===== src/rtl/ball_kinematics_ctrl.sv =====
// Per-ball fixed-point motion engine: strike load, per-frame friction, collision reflection, cushion bounce.
// Define BALL_POCKET_EN to add pocket detection with a POCKETED state and respawn on the next strike.
module ball_kinematics_ctrl #(
    parameter int POS_W     = 11,
    parameter int FRAC_BITS = 6,
    parameter int SPEED_W   = 12,
    parameter int MAX_SPEED = 1024,
    parameter int FRICTION  = 2,
    parameter int MIN_SPEED = 8,
    parameter int INITIAL_X = 100,
    parameter int INITIAL_Y = 220,
    parameter int X_MIN     = 16,
    parameter int X_MAX     = 591,
    parameter int Y_MIN     = 16,
    parameter int Y_MAX     = 431
) (
    input  logic                      clk,
    input  logic                      reset,
    input  logic                      startOfFrame,
    input  logic                      strike_valid,
    input  logic signed [SPEED_W-1:0] strike_vx,
    input  logic signed [SPEED_W-1:0] strike_vy,
    output logic                      strike_ready,
    input  logic                      collision,
    input  logic [3:0]                HitEdgeCode,
    output logic signed [POS_W-1:0]   topLeftX,
    output logic signed [POS_W-1:0]   topLeftY,
    output logic                      moving,
    output logic                      pocketed
);
    localparam int FP_W  = POS_W + FRAC_BITS + 1;
    localparam int PIX_W = FP_W - FRAC_BITS;

    typedef logic signed [FP_W-1:0]    fpos_t;
    typedef logic signed [SPEED_W-1:0] spd_t;
    typedef logic signed [PIX_W-1:0]   pix_t;
    typedef enum logic [1:0] {IDLE, ROLLING, POCKETED} state_t;

    function automatic spd_t sat_speed(input spd_t v);
        if (v > spd_t'(MAX_SPEED))  return spd_t'(MAX_SPEED);
        if (v < -spd_t'(MAX_SPEED)) return -spd_t'(MAX_SPEED);
        return v;
    endfunction

    function automatic spd_t abs_speed(input spd_t v);
        return v[SPEED_W-1] ? -v : v;
    endfunction

    // Friction never crosses zero: small speeds snap to rest instead.
    function automatic spd_t apply_friction(input spd_t v);
        if (abs_speed(v) <= spd_t'(MIN_SPEED)) return '0;
        return v[SPEED_W-1] ? v + spd_t'(FRICTION) : v - spd_t'(FRICTION);
    endfunction

    function automatic fpos_t to_fixed(input int px);
        return fpos_t'(px) <<< FRAC_BITS;
    endfunction

    function automatic pix_t to_pixel(input fpos_t p);
        return pix_t'(p >>> FRAC_BITS);
    endfunction

    state_t state;
    fpos_t  pos_x, pos_y;
    spd_t   vx, vy;
    logic   fpos_x, fneg_x, fpos_y, fneg_y;

    spd_t   vx_f, vy_f, vx_c, vy_c, vx_n, vy_n;
    fpos_t  px_s, py_s, px_c, py_c;

    always_comb begin
        vx_f = fpos_x ? abs_speed(vx) : (fneg_x ? -abs_speed(vx) : vx);
        vy_f = fpos_y ? abs_speed(vy) : (fneg_y ? -abs_speed(vy) : vy);
        px_s = pos_x + fpos_t'(vx_f);
        py_s = pos_y + fpos_t'(vy_f);
        px_c = px_s;
        vx_c = vx_f;
        py_c = py_s;
        vy_c = vy_f;
        if (to_pixel(px_s) < pix_t'(X_MIN)) begin
            px_c = to_fixed(X_MIN);
            vx_c = abs_speed(vx_f);
        end else if (to_pixel(px_s) > pix_t'(X_MAX)) begin
            px_c = to_fixed(X_MAX);
            vx_c = -abs_speed(vx_f);
        end
        if (to_pixel(py_s) < pix_t'(Y_MIN)) begin
            py_c = to_fixed(Y_MIN);
            vy_c = abs_speed(vy_f);
        end else if (to_pixel(py_s) > pix_t'(Y_MAX)) begin
            py_c = to_fixed(Y_MAX);
            vy_c = -abs_speed(vy_f);
        end
        vx_n = apply_friction(vx_c);
        vy_n = apply_friction(vy_c);
    end

`ifdef BALL_POCKET_EN
    localparam int POCKET_R = 12;
    localparam int MID_X    = (X_MIN + X_MAX) / 2;

    // Ball centre = topLeft + radius for both ball and pocket, so the radius cancels out.
    function automatic logic near_pocket(input pix_t x, input pix_t y);
        int   dx, dy;
        logic hit;
        hit = 1'b0;
        for (int i = 0; i < 3; i++) begin
            for (int j = 0; j < 2; j++) begin
                dx = int'(x) - ((i == 0) ? X_MIN : (i == 1) ? MID_X : X_MAX);
                dy = int'(y) - ((j == 0) ? Y_MIN : Y_MAX);
                if (dx * dx + dy * dy <= POCKET_R * POCKET_R) hit = 1'b1;
            end
        end
        return hit;
    endfunction

    logic hit_pocket;
    assign hit_pocket = near_pocket(to_pixel(px_c), to_pixel(py_c));
`else
    assign pocketed = 1'b0;
`endif

    always_ff @(posedge clk) begin
        if (reset) begin
            state        <= IDLE;
            pos_x        <= to_fixed(INITIAL_X);
            pos_y        <= to_fixed(INITIAL_Y);
            vx           <= '0;
            vy           <= '0;
            {fpos_x, fneg_x, fpos_y, fneg_y} <= '0;
            strike_ready <= 1'b1;
            moving       <= 1'b0;
`ifdef BALL_POCKET_EN
            pocketed     <= 1'b0;
`endif
        end else begin
            case (state)
                IDLE: begin
                    if (strike_valid) begin
                        vx <= sat_speed(strike_vx);
                        vy <= sat_speed(strike_vy);
                        {fpos_x, fneg_x, fpos_y, fneg_y} <= '0;
                        if (sat_speed(strike_vx) != '0 || sat_speed(strike_vy) != '0) begin
                            state        <= ROLLING;
                            strike_ready <= 1'b0;
                            moving       <= 1'b1;
                        end
                    end
                end
                ROLLING: begin
                    if (startOfFrame) begin
                        pos_x <= px_c;
                        pos_y <= py_c;
                        {fpos_x, fneg_x, fpos_y, fneg_y} <= '0;
`ifdef BALL_POCKET_EN
                        if (hit_pocket) begin
                            state    <= POCKETED;
                            vx       <= '0;
                            vy       <= '0;
                            moving   <= 1'b0;
                            pocketed <= 1'b1;
                        end else
`endif
                        begin
                            vx <= vx_n;
                            vy <= vy_n;
                            if (vx_n == '0 && vy_n == '0) begin
                                state        <= IDLE;
                                moving       <= 1'b0;
                                strike_ready <= 1'b1;
                            end
                        end
                    end
                    // A pulse on the frame edge itself lands in the cleared flags for the next frame.
                    if (collision) begin
                        if (HitEdgeCode[3] && !HitEdgeCode[1]) begin
                            fpos_x <= 1'b1;
                            fneg_x <= 1'b0;
                        end else if (HitEdgeCode[1] && !HitEdgeCode[3]) begin
                            fpos_x <= 1'b0;
                            fneg_x <= 1'b1;
                        end
                        if (HitEdgeCode[2] && !HitEdgeCode[0]) begin
                            fpos_y <= 1'b1;
                            fneg_y <= 1'b0;
                        end else if (HitEdgeCode[0] && !HitEdgeCode[2]) begin
                            fpos_y <= 1'b0;
                            fneg_y <= 1'b1;
                        end
                    end
                end
`ifdef BALL_POCKET_EN
                POCKETED: begin
                    if (strike_valid) begin
                        state        <= IDLE;
                        pos_x        <= to_fixed(INITIAL_X);
                        pos_y        <= to_fixed(INITIAL_Y);
                        pocketed     <= 1'b0;
                        strike_ready <= 1'b1;
                    end
                end
`endif
                default: state <= IDLE;
            endcase
        end
    end

    assign topLeftX = POS_W'(pos_x >>> FRAC_BITS);
    assign topLeftY = POS_W'(pos_y >>> FRAC_BITS);

endmodule

===== config.mk =====
export PLATFORM = asap7
export DESIGN_NAME = ball_kinematics_ctrl
export DESIGN_NICKNAME = d
export VERILOG_FILES = /design/src/rtl/ball_kinematics_ctrl.sv
export SDC_FILE = /design/constraint.sdc
export NUM_CORES = 1
export LEC_CHECK = 0
export ABC_AREA = 1
export BUFFER_PORTS_ARGS = -buffer_cell BUFx3_ASAP7_75t_R
export CAP_MARGIN = 15
export CORE_MARGIN = 1.2
export CORE_UTILIZATION = 44
export CORNER = TC
export CTS_CLUSTER_SIZE = 16
export DETAILED_ROUTE_END_ITERATION = 8
export PLACE_DENSITY = 0.61
export SYNTH_ARGS = -nofsm -noshare
export SYNTH_HDL_FRONTEND = slang
export SYNTH_SLANG_ARGS = --single-unit

===== constraint.sdc =====
# times in ps, capacitances in fF
create_clock -name clk -period 960 [get_ports clk]
set_input_delay 144 -clock clk [delete_from_list [all_inputs] [get_ports clk]]
set_output_delay 144 -clock clk [all_outputs]
set_load 2 [all_outputs]

# After elaboration in Yosys (flattened, before gate mapping)
# Index checks and enable logic that the tools add are counted.
# word_totals
reg_bits	68
latch_bits	0
ram_bits	0
romBits	0
output_inout_bits	25
word_cells	161
memories	0
# classes
addsub	16
multipliers	0
div_mod_pow	0
n_lt_le_gt_ge	10
n_eq_ne	5
shifts	0
n_mux	98
bitwise	0
n_reduce_logical	21
# op_table
operator	n
two-way mux 12 bit	36
negation 12 bit	10
two-way mux 18 bit	4
one-hot mux 12 bit (2 select lines)	2
two-way mux 1 bit	45
adder 18 x 12 -> 18 bit	2
adder 12 x 3 -> 12 bit (second input constant)	2
greater-than comparator 12 bit (second input constant)	2
<= comparator 12 x 5 -> 1 bit (second input constant)	2
logical NOT 12 bit	2
less-than comparator 12 x 11 -> 1 bit (second input constant)	2
less-than comparator 12 x 6 -> 1 bit (second input constant)	2
nonzero test 12 bit	2
subtractor 12 x 3 -> 12 bit (second input constant)	2
greater-than comparator 12 x 10 -> 1 bit (second input constant)	1
greater-than comparator 12 x 11 -> 1 bit (second input constant)	1
one-hot mux 1 bit (2 select lines)	6
two-way mux 2 bit	4
inequality test 2 bit (second input constant)	4
logical AND 1 bit	5
AND reduction 5 bit	1
logical NOT 1 bit	4
one-hot mux 2 bit (2 select lines)	1
AND reduction 2 bit	2
other kinds (6)	6

# Longest topological paths before layout
# Gate-level depths: netlist of the first run.
# logic_depth
depth_word	20
mapped_depth	39

# Least setup slack after synthesis of the first run
# OpenSTA, ideal clock, no wires.
# synth_path
kind	register to register
startpoint	reg vy[11]
endpoint	reg vy[5]
setup_ps	17.5
t_arrival_ps	840.3
t_required_ps	942.5
path_slack_ps	102.2
path_stages_with_launch	36
n_path_buf	3
period_less_slack_ps	857.8
cell_sequence	DFFHQNx1 > BUFx2 > INVx2 > BUFx2 > AND2x2 > AOI22x1 > INVx1 > AO21x1 > INVx1 > NAND2x1 > AO22x1 > INVx1 > FAx1 > FAx1 > FAx1 > AOI21x1 > NAND3x1 > AOI21x1 > OAI21x1 > OAI21x1 > NAND2x1 > OAI21x1 > NAND2x1 > NAND2x1 > INVx1 > OAI21x1 > BUFx2 > AO21x1 > OAI21x1 > INVx1 > FAx1 > AND2x2 > AOI21x1 > XOR2x2 > NOR2x1 > OA21x2
# synth_between
elab_chain_cells	17
word_cells_on_any_way	23
cone_classes	add/sub: 8; order compare: 3; mux: 12
# synth_lines
item	line	rtl
start: declaration	65	spd_t vx, vy;
start signal: assignment	141	vy <= sat_speed(strike_vy);
start signal: assignment	166	vy <= vy_n;
negation 12 bit	46	return v[SPEED_W-1] ? -v : v;
two-way mux 12 bit	46	
negation 12 bit	73	vy_f = fpos_y ? abs_speed(vy) : (fneg_y ? -abs_speed(vy) : vy);
two-way mux 12 bit	73	
two-way mux 12 bit (*)	73	
negation 12 bit	46	
two-way mux 12 bit	46	
negation 12 bit	92	vy_c = -abs_speed(vy_f);
two-way mux 12 bit	90	end else if (to_pixel(py_s) > pix_t'(Y_MAX)) begin
two-way mux 12 bit (*)	87	if (to_pixel(py_s) < pix_t'(Y_MIN)) begin
negation 12 bit	46	
two-way mux 12 bit	46	
<= comparator 12 x 5 -> 1 bit	51	if (abs_speed(v) <= spd_t'(MIN_SPEED)) return '0;
two-way mux 1 bit	51	
two-way mux 12 bit (*)	52	return v[SPEED_W-1] ? v + spd_t'(FRICTION) : v - spd_t'(FRICTION);
two-way mux 12 bit (*)	151	if (startOfFrame) begin
one-hot mux 12 bit (2 select lines) (*)	137	case (state)
# Mark *: on every way between the ends. The rest lies on a longest branch, timed or not. The select of a mux whose other input is x is not followed.
# A chain may end at the register's enable or synchronous reset.

# Final worst setup path of the first run
# layout_path
startpoint	reg vx[1]
endpoint	reg vx[9]
# layout_between
elab_chain_cells	17
word_cells_on_any_way	23
cone_classes	add/sub: 8; order compare: 3; mux: 12
# layout_lines
item	line	rtl
start: declaration	65	
start signal: assignment	140	vx <= sat_speed(strike_vx);
start signal: assignment	165	vx <= vx_n;
negation 12 bit	46	
two-way mux 12 bit	46	
negation 12 bit	72	vx_f = fpos_x ? abs_speed(vx) : (fneg_x ? -abs_speed(vx) : vx);
two-way mux 12 bit	72	
two-way mux 12 bit (*)	72	
negation 12 bit	46	
two-way mux 12 bit	46	
negation 12 bit	85	vx_c = -abs_speed(vx_f);
two-way mux 12 bit	83	end else if (to_pixel(px_s) > pix_t'(X_MAX)) begin
two-way mux 12 bit (*)	80	if (to_pixel(px_s) < pix_t'(X_MIN)) begin
negation 12 bit	46	
two-way mux 12 bit	46	
<= comparator 12 x 5 -> 1 bit	51	
two-way mux 1 bit	51	
two-way mux 12 bit (*)	52	
two-way mux 12 bit (*)	151	
one-hot mux 12 bit (2 select lines) (*)	137	
# Marked as above.

==> results.cfg, run 1 <==
[place]
post-dp-hpwl_mm = 2.69
post-place-cells = 1521
placed_area_um2 = 151
numPortBuffers = 53
gp_congestion = 0.575

[sta]
finClkSkew_ps = 5.51
grt_setup_unrepaired = false
worst_pin_slew_ps = 269
slew_headroom_pct = 16.0
layout_min_cycle_time_ps = 894
finalCritPeriodShare_pct = 93.1
tns_ps = 0
hold_ws_ps = 66.9
maxSlewViolCount = 0
hold_violations = 0
setup_violations = 0
fmax_ghz = 1.12

[setup_path]
crit_fanout = 12
critPathMaxStageDelay_ps = 78
worstPathRequired_ps = 1014
critPathArrivalTime_ps = 947
start_kind = flop
path_class = reg -> reg
crit_top_cell = INVx1
slowest_stage = DFFHQNx1
cp-end-kind = flop

[cells_and_area]
final_common_cell = INVx1
final_cell_mix = INVx1, AOI21x1, NAND2x1
layout-drive-gt1-share_pct = 23.1
finalInstanceArea_um2 = 153
post-route-util_pct = 47.3
area_delta_synth_final_pct = 4.77
stdcell_count = 1537
nNetsFinal = 1441
diodes = 0

[floorplanning]
die_h_um = 20.6
initial_core_util_pct = 45.1
fp.dieW_um = 20.6
die_area_um2 = 425
placementRows = 66
io_pins = 58
coreArea_um2 = 323

[global_route]
grt_usage_pct = 9.33
grt_overflow = 0
grt_pass1_vias = 10429
grt_max_degree = 35
grt_first_pass_wirelength_mm = 5.19

[synth]
synthArstFlopShare_pct = 0
synth.avg_cell_area_um2 = 0.105
synth_top_area_share_pct = 12.7
ys_seq_elements = 61
yosysUniqueCellTypes = 41
synth_largest_area_cell = AOI21x1
yosysSeqAreaShare_pct = 12.2
syn_inst = 1384
mappedNetlistArea_um2 = 146
synth.area.top_cells = AOI21x1, DFFHQNx1, OAI21x1
synthFlopType = DFFHQNx1
synth_warnings = 1

[routing]
drt_iter0_drc = 168
vias = 11206
wl_mm = 3.29
first_pass_iters = 4
wire_per_inst_um = 2.14
drtAntennaViolNets = 0
drc = 0
vias_per_cell = 7.29

[clock_tree]
clock_tree.htree_level_count = 3
post-cts-setup-buffers = 0
cts_num_sinks = 61
cts_tree = built
cts.hold.buffers_added = 0
cts-root-buf = BUFx4
numCtsBuffers = 9
cts.reportedPaths.clkPinSlew_ps = 24
clock_latency_ps = 66
cts_resized = 0
clockBufferDepth = 2

[worst_hold_path]
hold_class = reg -> reg

[power]
peakVddDrop_v = 0.00204
p_seq_share_pct = 11.6
combPwrFrac_pct = 80.6
p_int_uw = 408
power.density_nw_per_um2 = 5990
leakagePower_uw = 0.126
p_sw_uw = 507
p_clk_share_pct = 7.9
p_sw_share_pct = 55.4

[job]
cap_violations = 0

[run_status]
outcome = completed
[critical path: cells and delay by family, from the launching register on]
family / cells / cell delay (ps)
and+or+nand+nor: 12 / 256
DFF: 1 / 78
adders and majority gates: 2 / 73
xor gates and xnor gates: 2 / 100
AOI/OAI and AO/OA: 9 / 228
buffers and inverters: 7 / 139
[routing by layer]
metal	vias up	GRT usage, %	wire [µm]
M2	6197	20.8	1280
M1	4497	-	-
M3	450	21.1	1760
M5	0	1.48	61
M7	-	0	0
M6	0	0	0
M4	62	1.15	191
[cell families (layout without fill, tap and decap cells)]
logic type | Yosys count | after routing | synth area share, %
xor gates and xnor gates | 84 | 84 | 9.25
other | 1 | 4 | 0.0300
adders and majority gates | 10 | 10 | 1.30
DFF | 61 | 61 | 12.2
and+or+nand+nor | 467 | 467 | 31.3
AOI/OAI and AO/OA | 464 | 464 | 35.1
buffers and inverters | 297 | 315 | 10.8
[path summary, 6_finish.rpt]
path,from,endpoint,slack (ps),cells after the start
min reg2reg,pos_x[2],pos_x[2],67,2
min,pos_x[2],pos_x[2],67,2
max,vx[1],vx[9],66,32
max reg2reg,vx[1],vx[9],66,32
[through the flow]
stage               setup WS [ps]  total power (µW)
floorplan                     102               776
global placement             74.0               843
detailed placement           71.5               846
CTS                          73.7               917
global route                 32.3               955
finish                       66.1               916
[synth_stat cells (2+ instances only)]
cell	number
NOR2x1	135
AND2x2	54
NAND2x1	139
MAJx2	2
OA211x2	7
OAI21x1	138
INVx2	9
AO21x1	96
NAND2x2	15
AO32x1	7
XOR2x2	77
INVx1	214
OR3x1	18
DFFHQNx1	61
OA21x2	42
AO22x1	3
NOR3x1	9
BUFx3	4
BUFx2	62
NOR2x2	9
NAND3x2	2
AND3x1	37
OR2x2	7
OR4x1	5
INVx3	2
OR5x1	4
FAx1	8
AND4x1	3
AO221x1	8
AND2x4	2
XNOR2x2	6
AOI22x1	2
NAND3x1	28
BUFx6f	4
AOI21x1	159
[final cells by class]
class	instances	area, µm²
repair buffers	73	6.44
clock inverters	3	0.262
flip-flops and latches	61	17.8
well taps	132	3.85
fillers	1842	171
tie cells	4	0.175
clock buffers	13	1.84
inverters	226	10.1
multi-input cells	1025	112
[power by group through the flow]
stage	Clock [µW]	Sequential, µW	Combinational, µW
after floorplan	0	102	674
after global placement	0	109	734
after detailed placement	0	109	737
after CTS	72.5	106	739
after global routing	75.2	107	773
final	71.9	106	738
[registers in the layout, summed over array words and instances, names as in the netlist]
register and cells:
fneg_y 1, fpos_x 1, strike_ready 1, vx 12, pos_x 16, vy 12, fneg_x 1, moving 1
fpos_y 1, pos_y 15
Note: power is estimated with default switching activity, not from simulation.
==> inputs of run 2 (changes only) <==
--- a/config.mk
+++ b/config.mk
@@ -8,12 +8,14 @@
 export ABC_AREA = 1
 export BUFFER_PORTS_ARGS = -buffer_cell BUFx3_ASAP7_75t_R
 export CAP_MARGIN = 15
+export CELL_PAD_IN_SITES_DETAIL_PLACEMENT = 0
+export CELL_PAD_IN_SITES_GLOBAL_PLACEMENT = 1
 export CORE_MARGIN = 1.2
 export CORE_UTILIZATION = 44
 export CORNER = TC
 export CTS_CLUSTER_SIZE = 16
 export DETAILED_ROUTE_END_ITERATION = 8
-export PLACE_DENSITY = 0.61
+export PLACE_DENSITY = 0.75
 export SYNTH_ARGS = -nofsm -noshare
 export SYNTH_HDL_FRONTEND = slang
 export SYNTH_SLANG_ARGS = --single-unit
==> run 2 against run 1 <==
  * Worst hold slack lost 0.85 ps
  * Via count fell by 0.30%
  * Clock-buffer cell count is 1 higher
  * Utilization increased by 0.095 points
  * Critical endpoint is now vx[5]
==> results.cfg, run 2 (synthesized netlist as in run 1, its figures left out) <==
[cells_and_area]
regMostFlops = pos_x
reg_top3 = pos_x x16, pos_y x15
stdcell_count = 1537
num-fill-cells = 1882
finalInstanceArea_um2 = 153
area_delta_synth_final_pct = 4.98
final_common_cell = INVx1
nNetsFinal = 1441
largest_register_ffs = 16
layout-drive-gt1-share_pct = 23.1
final_cell_mix = INVx1, AOI21x1, NAND2x1
multi_input_area_um2 = 112
seq_area_um2 = 17.8
diodes = 0

[sta]
finClkSkew_ps = 5.21
hold_violations = 0
hold_ws_ps = 66.0
maxSlewViolCount = 0
layout_min_cycle_time_ps = 915
slew_headroom_pct = 40.4
tns_ps = 0
finalCritPeriodShare_pct = 95.3
setup_violations = 0
worst_pin_slew_ps = 191
grt_setup_unrepaired = false
fmax_ghz = 1.09

[routing]
vias_per_cell = 7.27
drt_iter0_drc = 179
wl_m3_mm = 1.76
wl_mm = 3.33
drtAntennaViolNets = 0
wire_per_inst_um = 2.16
wl_m2_mm = 1.29
vias = 11172
route.m4.wl_um = 209
drc = 0
first_pass_iters = 3

[power]
leakagePower_uw = 0.126
power.density_nw_per_um2 = 6030
p_clk_share_pct = 8.7
p_int_uw = 416
combPwrFrac_pct = 79.9
p_sw_share_pct = 54.9
peakVddDrop_v = 0.00198
p_sw_uw = 507
p_seq_share_pct = 11.4

[setup_path]
critPathMaxStageDelay_ps = 78
worstPathRequired_ps = 1015
crit_fanout = 13
slowest_stage = DFFHQNx1
cp-end-kind = flop
start_kind = flop
critPathArrivalTime_ps = 970
crit_top_cell = INVx1
path_class = reg -> reg

[place]
placed_area_um2 = 151
gp_congestion = 0.569
post-dp-hpwl_mm = 2.73
post-place-cells = 1521
numPortBuffers = 53

[floorplanning]
coreArea_um2 = 323
fp.dieW_um = 20.6
initial_core_util_pct = 45.1
placementRows = 66
die_h_um = 20.6
die_area_um2 = 425
io_pins = 58

[clock_tree]
cts.hold.buffers_added = 0
clock_tree.htree_level_count = 3
cts.reportedPaths.clkPinSlew_ps = 24
clock_latency_ps = 67
numCtsBuffers = 9
clockBufferDepth = 2
cts_num_sinks = 61
cts-root-buf = BUFx4
cts_resized = 0
cts_tree = built
post-cts-setup-buffers = 0

[global_route]
grt_max_degree = 31
grt_pass1_vias = 10373
grt_first_pass_wirelength_mm = 5.23
grt_usage_pct = 9.47
grt_overflow = 0

[run_status]
outcome = completed

[job]
cap_violations = 0

[worst_hold_path]
hold_class = reg -> reg
-- run 2: cell count changes in the layout (fill, tap and decap cells not counted), sizes merged --
cell  before  now
INV      229  228
BUF       86   87
-- run 2: layout make-up --
cell class / instances / share of cell area (%)
Clock buffer: 14 / 1.46
Clock inverter: 2 / 0.114
Inverter: 226 / 6.61
Sequential cell: 61 / 11.6
Tie cell: 4 / 0.114
Timing Repair Buffer: 73 / 4.21
Tap cell: 132 / 2.51
Multi-Input combinational cell: 1025 / 73.4
-- run 2: routing by layer --
metal / vias to the layer above / part of all wire [%] / track usage (%)
M7: - / 0 / 0
M6: 0 / 0 / 0
M5: 0 / 1.9 / 1.39
M4: 62 / 6.3 / 1.68
M3: 411 / 53 / 20.8
M2: 6202 / 39 / 21.4
M1: 4497 / - / -
-- run 2: worst paths after layout --
check | slack, ps | endpoint | depth (start not counted) | startpoint
setup / recovery | 45 | vx[5] | 31 | vx[1]
hold / removal | 66 | strike_ready | 3 | strike_ready
setup reg to reg | 45 | vx[5] | 31 | vx[1]
hold reg to reg | 66 | strike_ready | 3 | strike_ready
-- run 2: stage by stage --
step           utilization, %  total power [µW]  worst slack, ps
3_5_place_dp             46.6               846             53.4
2_1_floorplan               -               776              102
4_1_cts                  47.3               926             51.2
3_3_place_gp             46.6               843             57.6
6_report                 47.3               923             44.8
5_1_grt                  47.3               965             8.24
-- run 2: power by group through the flow --
stage	logic [µW]	registers [µW]	clock network, µW
floorplan	674	102	0
global placement	735	109	0
detailed placement	737	109	0
CTS	739	105	81.4
global route	775	106	83.8
finish	738	105	80.5
-- run 2: worst max-delay path: cells and delay by family, from the launching register on --
family	cells	cell delay, ps
AO/OA/AOI/OAI	12	334
AND/OR/NAND/NOR	8	173
buffers and inverters	6	139
adder cells (fa/ha/maj)	3	102
flip-flops	1	78
XOR/XNOR	2	70
==> inputs of run 3 (changes only) <==
--- a/config.mk
+++ b/config.mk
@@ -10,6 +10,7 @@
 export CAP_MARGIN = 15
 export CELL_PAD_IN_SITES_DETAIL_PLACEMENT = 0
 export CELL_PAD_IN_SITES_GLOBAL_PLACEMENT = 1
+export CORE_ASPECT_RATIO = 0.7
 export CORE_MARGIN = 1.2
 export CORE_UTILIZATION = 44
 export CORNER = TC
==> constraint.sdc (replaced) <==
# times in ps, capacitances in fF
create_clock -name clk -period 960 [get_ports clk]
set_input_delay 192 -clock clk [delete_from_list [all_inputs] [get_ports clk]]
set_output_delay 192 -clock clk [all_outputs]
set_load 2 [all_outputs]
==> run 3 against run 2 <==
  * Final cell count is 1.4% lower
  * Total power is 2.2% higher
  * Clock-buffer cell count is 2 higher
  * Critical path type unchanged
  * Critical endpoint is now vy[0]
  * Largest cell class unchanged
==> results.cfg, run 3 (synthesized netlist as in run 1, its figures left out) <==
[run_status]
outcome = completed

[power]
peakVddDrop_v = 0.00168
p_int_uw = 429
p_clk_share_pct = 9.7
p_sw_share_pct = 54.5
power.density_nw_per_um2 = 6170
p_seq_share_pct = 11.2
p_sw_uw = 515
leakagePower_uw = 0.127
power_uw = 944
combPwrFrac_pct = 79.1

[clock_tree]
cts_tree = built
clock_latency_ps = 56
clockBufferDepth = 2
cts_num_sinks = 61
numCtsBuffers = 9
cts-root-buf = BUFx8
post-cts-setup-buffers = 0
cts.hold.buffers_added = 0
cts.reportedPaths.clkPinSlew_ps = 16
clock_tree.htree_level_count = 3

[sta]
slew_headroom_pct = 21.3
hold_ws_ps = 66.8
maxSlewViolCount = 0
hold_violations = 0
layout_min_cycle_time_ps = 919
fmax_ghz = 1.09
worst_pin_slew_ps = 252
tns_ps = 0
setup_violations = 0
finalCritPeriodShare_pct = 95.7
finClkSkew_ps = 2.61
grt_setup_unrepaired = false
setup_ws_ps = 41.3

[setup_path]
crit_top_cell = OAI21x1
slowest_stage = DFFHQNx1
path_class = reg -> reg
critPathMaxStageDelay_ps = 73
worstPathRequired_ps = 1013
cp-end-kind = flop
crit_fanout = 20
start_kind = flop
critPathArrivalTime_ps = 971

[cells_and_area]
nNetsFinal = 1442
multi_input_area_um2 = 112
num-fill-cells = 1811
area_delta_synth_final_pct = 4.89
seq_area_um2 = 17.8
reg_top3 = pos_x x16, pos_y x15
diodes = 0
regMostFlops = pos_x
final_common_cell = INVx1
final_cell_mix = INVx1, AOI21x1, NAND2x1
largest_register_ffs = 16
post-route-util_pct = 47.4
layout-drive-gt1-share_pct = 23.2

[global_route]
grt_max_degree = 35
grt_use_m4_pct = 2.54
grt_overflow = 0
m2_usage_pct = 28.0
grt_pass1_vias = 9965
grt_first_pass_wirelength_mm = 5.35
m3_usage_pct = 16.5
grt_usage_pct = 9.90
busiest_layer = M2

[floorplanning]
fp.dieW_um = 24.2
die_area_um2 = 426
initial_core_util_pct = 45.2
io_pins = 58
coreArea_um2 = 322
placementRows = 55
die_h_um = 17.6

[place]
numPortBuffers = 53
post-dp-hpwl_mm = 2.80
gp_congestion = 0.581
place_ws_ps = 46.4

[routing]
drt_iter0_drc = 196
vias = 11262
first_pass_iters = 4
wire_per_inst_um = 2.27
drc = 0
wl_mm = 3.44
vias_per_cell = 7.43
drtAntennaViolNets = 0

[job]
cap_violations = 0

[worst_hold_path]
hold_class = reg -> reg
-- run 3: changes by cell type in the layout (fill, tap and decap cells not counted), moves of 2 or more --
cell	delta
BUFx4	-9
BUFx8	+9
BUFx3	+2
BUFx4f	+2
-- run 3: what timing repair did --
item	in CTS	in global routing
endpoints found under the setup margin	0	1
gates resized for setup	0	0
hold endpoints to repair	0	0
-- run 3: area by class of cell --
cell class,count,share of cell area (%)
clock buffer,16,1.89
inverter,226,6.62
multi-input combinational,1025,73.4
sequential,61,11.6
tap,110,2.10
tie,4,0.114
timing repair buffer,74,4.23
-- run 3: through the flow --
step | std cells | instance area, µm²
after floorplan | 1387 | 146
after global placement | 1500 | 150
after detailed placement | 1500 | 150
after CTS | 1516 | 153
after global routing | 1516 | 153
final | 1516 | 153
-- run 3: final timing paths --
path | start | endpoint | slack [ps] | depth (start not counted)
worst min register to register | strike_ready | strike_ready | 67 | 3
worst min-delay path | strike_ready | strike_ready | 67 | 3
worst max-delay path | vy[1] | vy[0] | 41 | 32
worst max register to register | vy[1] | vy[0] | 41 | 32
-- run 3: per-layer routing --
layer / up-vias / wire (µm)
M7: - / 0
M6: 0 / 0
M5: 0 / 41
M4: 42 / 292
M3: 534 / 1410
M2: 6187 / 1690
M1: 4499 / -
-- run 3: critical path, delay by kind of cell, from the launching register on --
family | cells | cell delay, ps
flops | 1 | 73
buf+inv | 7 | 174
simple gates | 9 | 188
fa+ha+maj | 3 | 111
compound gates | 13 | 353
-- run 3: power by group through the flow --
| stage | registers, µW | logic (µW) | clock network, µW |
|---|---|---|---|
| 3_5_place_dp | 108 | 743 | 0 |
| 5_1_grt | 107 | 784 | 95.2 |
| 3_3_place_gp | 108 | 741 | 0 |
| 6_report | 106 | 746 | 91.2 |
| 2_1_floorplan | 102 | 674 | 0 |
| 4_1_cts | 106 | 746 | 92.3 |
